===== src/rtl/dma_desc_pkg.sv =====
// Shared types and descriptor layout for the DMA descriptor fetcher.
package dma_desc_pkg;

  typedef enum logic [3:0] {
    ST_IDLE       = 4'd0,
    ST_FETCH_SRC  = 4'd1,
    ST_FETCH_DST  = 4'd2,
    ST_FETCH_CTRL = 4'd3,
    ST_CHECK      = 4'd4,
    ST_ISSUE      = 4'd5,
    ST_WAIT_DONE  = 4'd6,
    ST_NEXT       = 4'd7,
    ST_FINISH     = 4'd8
  } state_e;

  // Word offsets inside one descriptor and the distance between descriptors.
  localparam int OFS_SRC     = 0;
  localparam int OFS_DST     = 1;
  localparam int OFS_CTRL    = 2;
  localparam int DESC_STRIDE = 3;

  // Bit positions inside the ctrl word.
  localparam int CTRL_VALID = 0;
  localparam int CTRL_LAST  = 1;

endpackage


===== src/rtl/dma_watchdog.sv =====
// Cycle watchdog for the WAIT_DONE state: load clears, enable counts, expire flags
// the LIMIT-th enabled cycle. Only instantiated when DESC_TIMEOUT_EN is defined.
module dma_watchdog #(
  parameter int LIMIT = 64
) (
  input  logic clk_i,
  input  logic reset_i,
  input  logic load,
  input  logic enable,
  output logic expire
);

  localparam int CW = $clog2(LIMIT + 1);

  logic [CW-1:0] cnt;

  always_ff @(posedge clk_i or posedge reset_i) begin
    if (reset_i) begin
      cnt <= '0;
    end else if (load) begin
      cnt <= '0;
    end else if (enable && !expire) begin
      cnt <= cnt + 1'b1;
    end
  end

  assign expire = enable && (cnt == CW'(LIMIT - 1));

endmodule


===== src/rtl/dma_desc_fetcher.sv =====
// Walks a descriptor list in memory and feeds src/dst pairs to the DMA address generator.
// Optional build macro DESC_TIMEOUT_EN adds a watchdog on the generator's done pulse.
//
// Handshakes: mem_req_o/mem_addr_o stay asserted and stable until the cycle mem_rvalid_i
// is high (that cycle completes the read, rvalid may coincide with the first req cycle);
// ag_start_o is a single-cycle pulse and ag_done_i is only honoured in WAIT_DONE.
module dma_desc_fetcher
  import dma_desc_pkg::*;
#(
  parameter int ADDR_WIDTH     = 16,
  parameter int DATA_WIDTH     = 16,
  parameter int MAX_DESC       = 8,
  parameter int TIMEOUT_CYCLES = 64
) (
  input  logic                  clk_i,
  input  logic                  reset_i,
  input  logic                  start_i,
  input  logic [ADDR_WIDTH-1:0] base_addr_i,
  output logic                  mem_req_o,
  output logic [ADDR_WIDTH-1:0] mem_addr_o,
  input  logic                  mem_rvalid_i,
  input  logic [DATA_WIDTH-1:0] mem_rdata_i,
  output logic                  ag_start_o,
  output logic [ADDR_WIDTH-1:0] ag_src_o,
  output logic [ADDR_WIDTH-1:0] ag_dst_o,
  input  logic                  ag_done_i,
  output logic                  busy_o,
  output logic                  done_o,
  output logic                  err_o,
  output logic [3:0]            desc_count_o,
  output state_e                dbg_state
);

  // Index register is 4 bits wide; MAX_DESC must not exceed 16.
  localparam logic [3:0] LAST_IDX = 4'(MAX_DESC - 1);

  state_e                state, state_n;
  logic [3:0]            idx;
  logic [ADDR_WIDTH-1:0] desc_base;
  logic [ADDR_WIDTH-1:0] src_q, dst_q;
  logic                  ctrl_valid_q, ctrl_last_q;

  logic accept, cap_src, cap_dst, cap_ctrl, load_ag, set_err, inc_count, advance;
  logic wd_load, wd_enable, wd_expire;

`ifdef DESC_TIMEOUT_EN
  dma_watchdog #(
    .LIMIT (TIMEOUT_CYCLES)
  ) u_watchdog (
    .clk_i   (clk_i),
    .reset_i (reset_i),
    .load    (wd_load),
    .enable  (wd_enable),
    .expire  (wd_expire)
  );
`else
  assign wd_expire = 1'b0;
`endif

  always_ff @(posedge clk_i or posedge reset_i) begin
    if (reset_i) state <= ST_IDLE;
    else         state <= state_n;
  end

  always_comb begin
    state_n   = state;
    accept    = 1'b0;
    cap_src   = 1'b0;
    cap_dst   = 1'b0;
    cap_ctrl  = 1'b0;
    load_ag   = 1'b0;
    set_err   = 1'b0;
    inc_count = 1'b0;
    advance   = 1'b0;
    wd_load   = 1'b0;
    wd_enable = 1'b0;
    unique case (state)
      ST_IDLE: begin
        if (start_i) begin
          accept  = 1'b1;
          state_n = ST_FETCH_SRC;
        end
      end
      ST_FETCH_SRC: begin
        if (mem_rvalid_i) begin
          cap_src = 1'b1;
          state_n = ST_FETCH_DST;
        end
      end
      ST_FETCH_DST: begin
        if (mem_rvalid_i) begin
          cap_dst = 1'b1;
          state_n = ST_FETCH_CTRL;
        end
      end
      ST_FETCH_CTRL: begin
        if (mem_rvalid_i) begin
          cap_ctrl = 1'b1;
          state_n  = ST_CHECK;
        end
      end
      ST_CHECK: begin
        if (!ctrl_valid_q) begin
          set_err = 1'b1;
          state_n = ST_FINISH;
        end else begin
          load_ag = 1'b1;
          state_n = ST_ISSUE;
        end
      end
      ST_ISSUE: begin
        wd_load = 1'b1;
        state_n = ST_WAIT_DONE;
      end
      ST_WAIT_DONE: begin
        wd_enable = 1'b1;
        // A done pulse in the expiry cycle still counts as a normal completion.
        if (ag_done_i) begin
          state_n = ST_NEXT;
        end else if (wd_expire) begin
          set_err = 1'b1;
          state_n = ST_FINISH;
        end
      end
      ST_NEXT: begin
        inc_count = 1'b1;
        if (ctrl_last_q || (idx == LAST_IDX)) begin
          state_n = ST_FINISH;
        end else begin
          advance = 1'b1;
          state_n = ST_FETCH_SRC;
        end
      end
      ST_FINISH: state_n = ST_IDLE;
      default:   state_n = ST_IDLE;
    endcase
  end

  always_ff @(posedge clk_i or posedge reset_i) begin
    if (reset_i) begin
      idx          <= '0;
      desc_base    <= '0;
      src_q        <= '0;
      dst_q        <= '0;
      ctrl_valid_q <= 1'b0;
      ctrl_last_q  <= 1'b0;
      ag_src_o     <= '0;
      ag_dst_o     <= '0;
      err_o        <= 1'b0;
      desc_count_o <= '0;
    end else begin
      if (accept) begin
        idx          <= '0;
        desc_base    <= base_addr_i;
        err_o        <= 1'b0;
        desc_count_o <= '0;
      end
      if (cap_src)  src_q <= mem_rdata_i[ADDR_WIDTH-1:0];
      if (cap_dst)  dst_q <= mem_rdata_i[ADDR_WIDTH-1:0];
      if (cap_ctrl) begin
        ctrl_valid_q <= mem_rdata_i[CTRL_VALID];
        ctrl_last_q  <= mem_rdata_i[CTRL_LAST];
      end
      // Downstream addresses change only when a new descriptor is issued.
      if (load_ag) begin
        ag_src_o <= src_q;
        ag_dst_o <= dst_q;
      end
      if (set_err) err_o <= 1'b1;
      if (inc_count && (desc_count_o != 4'hF)) desc_count_o <= desc_count_o + 4'd1;
      if (advance) begin
        idx       <= idx + 4'd1;
        desc_base <= desc_base + ADDR_WIDTH'(DESC_STRIDE);
      end
    end
  end

  // Read address is the descriptor base plus the word offset; sums wrap at ADDR_WIDTH.
  always_comb begin
    mem_req_o  = 1'b0;
    mem_addr_o = '0;
    unique case (state)
      ST_FETCH_SRC: begin
        mem_req_o  = 1'b1;
        mem_addr_o = desc_base + ADDR_WIDTH'(OFS_SRC);
      end
      ST_FETCH_DST: begin
        mem_req_o  = 1'b1;
        mem_addr_o = desc_base + ADDR_WIDTH'(OFS_DST);
      end
      ST_FETCH_CTRL: begin
        mem_req_o  = 1'b1;
        mem_addr_o = desc_base + ADDR_WIDTH'(OFS_CTRL);
      end
      default: begin
        mem_req_o  = 1'b0;
        mem_addr_o = '0;
      end
    endcase
  end

  assign ag_start_o = (state == ST_ISSUE);
  assign done_o     = (state == ST_FINISH);
  assign busy_o     = (state != ST_IDLE);
  assign dbg_state  = state;

endmodule


===== config.mk =====
export PLATFORM = asap7
export DESIGN_NAME = dma_desc_fetcher
export DESIGN_NICKNAME = d
export VERILOG_FILES = /design/src/rtl/dma_desc_pkg.sv /design/src/rtl/dma_watchdog.sv /design/src/rtl/dma_desc_fetcher.sv
export SDC_FILE = /design/constraint.sdc
export NUM_CORES = 1
export LEC_CHECK = 0
export ABC_AREA = 0
export ABC_CLOCK_PERIOD_IN_PS = 720
export BUFFER_PORTS_ARGS = -buffer_cell BUFx2_ASAP7_75t_R
export CAP_MARGIN = 20
export CORE_MARGIN = 1.2
export CORE_UTILIZATION = 60
export CORNER = TC
export CTS_CLUSTER_DIAMETER = 20
export DETAILED_ROUTE_END_ITERATION = 7
export PLACE_DENSITY = 0.93
export SLEW_MARGIN = 10
export SYNTH_ARGS = -nofsm -noshare
export SYNTH_HDL_FRONTEND = slang
export SYNTH_SLANG_ARGS = --single-unit

===== constraint.sdc =====
# times in ps, capacitances in fF
create_clock -name clk_i -period 720 [get_ports clk_i]
set_clock_uncertainty 15 [all_clocks]
set_input_delay 180 -clock clk_i [delete_from_list [all_inputs] [get_ports clk_i]]
set_output_delay 180 -clock clk_i [all_outputs]
set_load 0.5 [all_outputs]

==> summary.txt <==
Status
  – Status: finished clean

Synthesis
  – Cell with the most instances after synthesis: DFFASRHQNx1
  – Area share of the largest cell type after synthesis: 46.35%
  – Post-synth ARST share: 100.0%
  – Synth Instances: between 500 and 600
  – Top post-synthesis cells by count: DFFASRHQNx1, NAND2x1, OA21x2
  – Synth Register Bits: 95
  – Post-synthesis area per instance: 0.1410 um2
  – Sequential area share after synthesis: 46.35%
  – Largest area contributor in the netlist: DFFASRHQNx1
  – Yosys warns: 1
  – Number of library cell types mapped by synthesis: 37
  – Post-synth design cell area: 77.70 um2
  – Area contributors post-synth: DFFASRHQNx1, OA21x2, NAND2x1, AO21x1, INVx1
  – Primary FF master, synth: DFFASRHQNx1

Critical path
  – CP endpoint kind: primary output
  – CP required: approximately 530 ps
  – Worst EP arrival: between 400 and 500 ps
  – Crit path max fanout: 15
  – R2r worst-path depth: 5
  – CP Class: reg2out
  – Crit path launch type: register

STA
  – Slew headroom: 21.04%
  – Setup Total Neg Slack: 0 ps
  – Min Hold Slack: 44.67 ps
  – Hold Vio Cnt, Final: 0
  – Slew Limit Fails: 0
  – Peak Freq: around 1.7 GHz
  – Tcrit/Tclk final: 83.29%
  – Measured slew at the worst slew-check pin: 252.7 ps
  – Final setup violating endpoints: 0
  – Min Tclk post-route: 599.7 ps
  – RSZ-0062 raised after global routing: false

Clock network
  – Hold Buf Count CTS: 0
  – H-tree Lvls: 3
  – Root buf cell: BUFx4
  – CTS Buffer Depth: 2
  – Reg clk slew, reported paths: 28 ps
  – CTS tree: built
  – Setup bufs post-CTS: 0
  – Clock sinks: 95
  – CTS buffer count: 9
  – Post-CTS sizing: 0
  – Worst-Skew Late Latency: 68 ps

Route
  – WL M2: 543 um
  – Router iterations before antenna repair: 5
  – Final ANT Viol Nets: 0
  – WL M4: ~250 um
  – DR vias/cell: 7.486
  – DR DRC count: 0
  – Avg WL per Cell: roughly 2.1 um
  – Routed vias: 6034
  – M3 routed WL: 831 um
  – Top Layer Used: M5
  – Final WL: 1701 um
  – Initial DRC count: roughly 250

Final layout
  – Layout fillers: 595
  – Layout Nets: 757
  – Layout area overhead: 16.76%
  – Share of cells above drive strength 1: between 30% and 40%
  – Finished Cell Area: 90.72 um2
  – # diodes: 0
  – Area of the multi-input gates: 35.78 um2
  – Reg area: 36.01 um2

Hold path
  – Worst hold path type: reg2reg
  – Hold depth: 1

Floorplan
  – Initial Utilization: 62.19%
  – Area of the die: 189.9 um2
  – Num rows: just over 40
  – Chip Width: ~14 um
  – Chip height: 13.78 um
  – Core box area: ~120 um2
  – # IOs: 98

Place
  – Final Wtd Congestion: 0.6293
  – HPWL after DPL: 1239 um
  – # port buffers: 97
  – DP Area: 88.72 um2

Power and ir drop
  – Net Sw Frac: 38.96%
  – Flop pwr share: approximately two fifths
  – NetSw: 0.0003182 W
  – Max rail drop VDD: 4.392 mV
  – Clock Power Share: 10.7%
  – Pwr/cell area: roughly 9000 nW/um2
  – P_int: 0.0004986 W
  – Leakage power figure: 59.36 nW
  – Gate power share: 47.8%

Global route
  – Number of global-route vias before repair: 5426
  – Largest net degree at the start of global routing: 62
  – Global-route wire length before repair: 2664 um
  – Tot GR Track Use: 10.71%
  – Remaining Overflow, GRT: 0

Run
  – Max Cap Viol: 0
## routing by layer
metal | vias up | global-route usage, %
M1 | 2125 | -
M2 | 3232 | 24.00
M3 | 576 | 21.09
M4 | 101 | 3.626
M5 | 0 | 4.062
M6 | 0 | 0
M7 | - | 0
## stage by stage
| stage | total power (W) | std cells | worst slack (ps) | util [%] |
|---|---|---|---|---|
| finish | 0.0008169 | 806 | 120.3 | 72.61 |
| floorplan | 0.0006426 | 645 | 258.0 | - |
| detailed placement | 0.0007290 | 791 | 206.4 | 71.01 |
| CTS | 0.0008137 | 806 | 126.9 | 72.61 |
| global placement | 0.0007204 | 791 | 211.4 | 71.01 |
| global route | 0.0008433 | 806 | 112.9 | 72.61 |
## registers in the layout, indices dropped and copies added, names as in the netlist
name and flops:
ctrl_valid_q 1, dbg_state 4, ag_src_o 16, desc_base 16
ag_dst_o 16, ctrl_last_q 1, idx 4, err_o 1
desc_count_o 4, src_q 16, dst_q 16
## critical path, cell delays in order, from the launching register on
cell	delay, ps
DFFASRHQNx1	106
NAND2x1	62
OR3x1	56
OR5x1	51
NAND2x1	13
AO32x1	29
BUFx2	19
## logic make-up after synthesis
kind of cell / Yosys count / share of synthesized area [%]
other: 1 / 0.05630
buffers and inverters: 102 / 7.544
flip-flops: 95 / 46.35
AO/OA/AOI/OAI: 164 / 23.29
XOR/XNOR: 6 / 1.276
AND/OR/NAND/NOR: 183 / 21.49
## path summary, 6_finish.rpt
check,startpoint,end,slack [ps]
min in group asynchronous,reset_i,src_q[8]$_DFFE_PP0P_,131
setup reg to reg,dbg_state[2]$_DFFE_PP0P_,ag_dst_o[2]$_DFFE_PP0P_,258
setup / recovery,dbg_state[2]$_DFFE_PP0P_,mem_addr_o[12],120
hold / removal,desc_count_o[3]$_DFFE_PP0P_,desc_count_o[3]$_DFFE_PP0P_,45
hold reg to reg,desc_count_o[3]$_DFFE_PP0P_,desc_count_o[3]$_DFFE_PP0P_,45
max in group asynchronous,reset_i,desc_base[14]$_DFFE_PP0P_,424
## final cells by class
type,instances,share of cell area [%]
clock buffer,10,1.205
clock inverter,5,0.9965
inverter,65,3.198
multi-input combinational,353,39.44
sequential,95,39.70
tap,82,2.636
tie,95,4.581
timing repair buffer,101,8.245
## placed cells by master (no fill, tap or decap), types with 2 or more instances in the layout
master,count
BUFx2,97
DFFASRHQNx1,95
TIEHIx1,95
NAND2x1,79
OA21x2,74
INVx1,62
AO21x1,35
OR3x1,27
NOR2x1,16
AND3x1,15
OAI21x1,13
AO32x1,13
AND2x2,12
OR4x1,12
BUFx4,9
OR2x2,7
AO221x1,5
AND4x1,4
OA211x2,4
XNOR2x2,4
AOI21x1,4
AOI221x1,4
OR5x1,4
AND5x1,3
AOI22x1,3
INVx3,3
BUFx3,3
INVx2,2
AO222x2,2
OA222x2,2
NAND3x1,2
XNOR2x1,2
OA22x2,2
CKINVDCx5p33,2
## power by group through the flow
stage               logic (W)  clock network, W  registers [W]
floorplan            0.000332                 0       0.000311
global placement     0.000380                 0       0.000340
detailed placement   0.000386                 0       0.000343
CTS                  0.000388         0.0000873       0.000338
global route         0.000407         0.0000921       0.000344
finish               0.000390         0.0000871       0.000339
(Power assumes the default switching activity.)
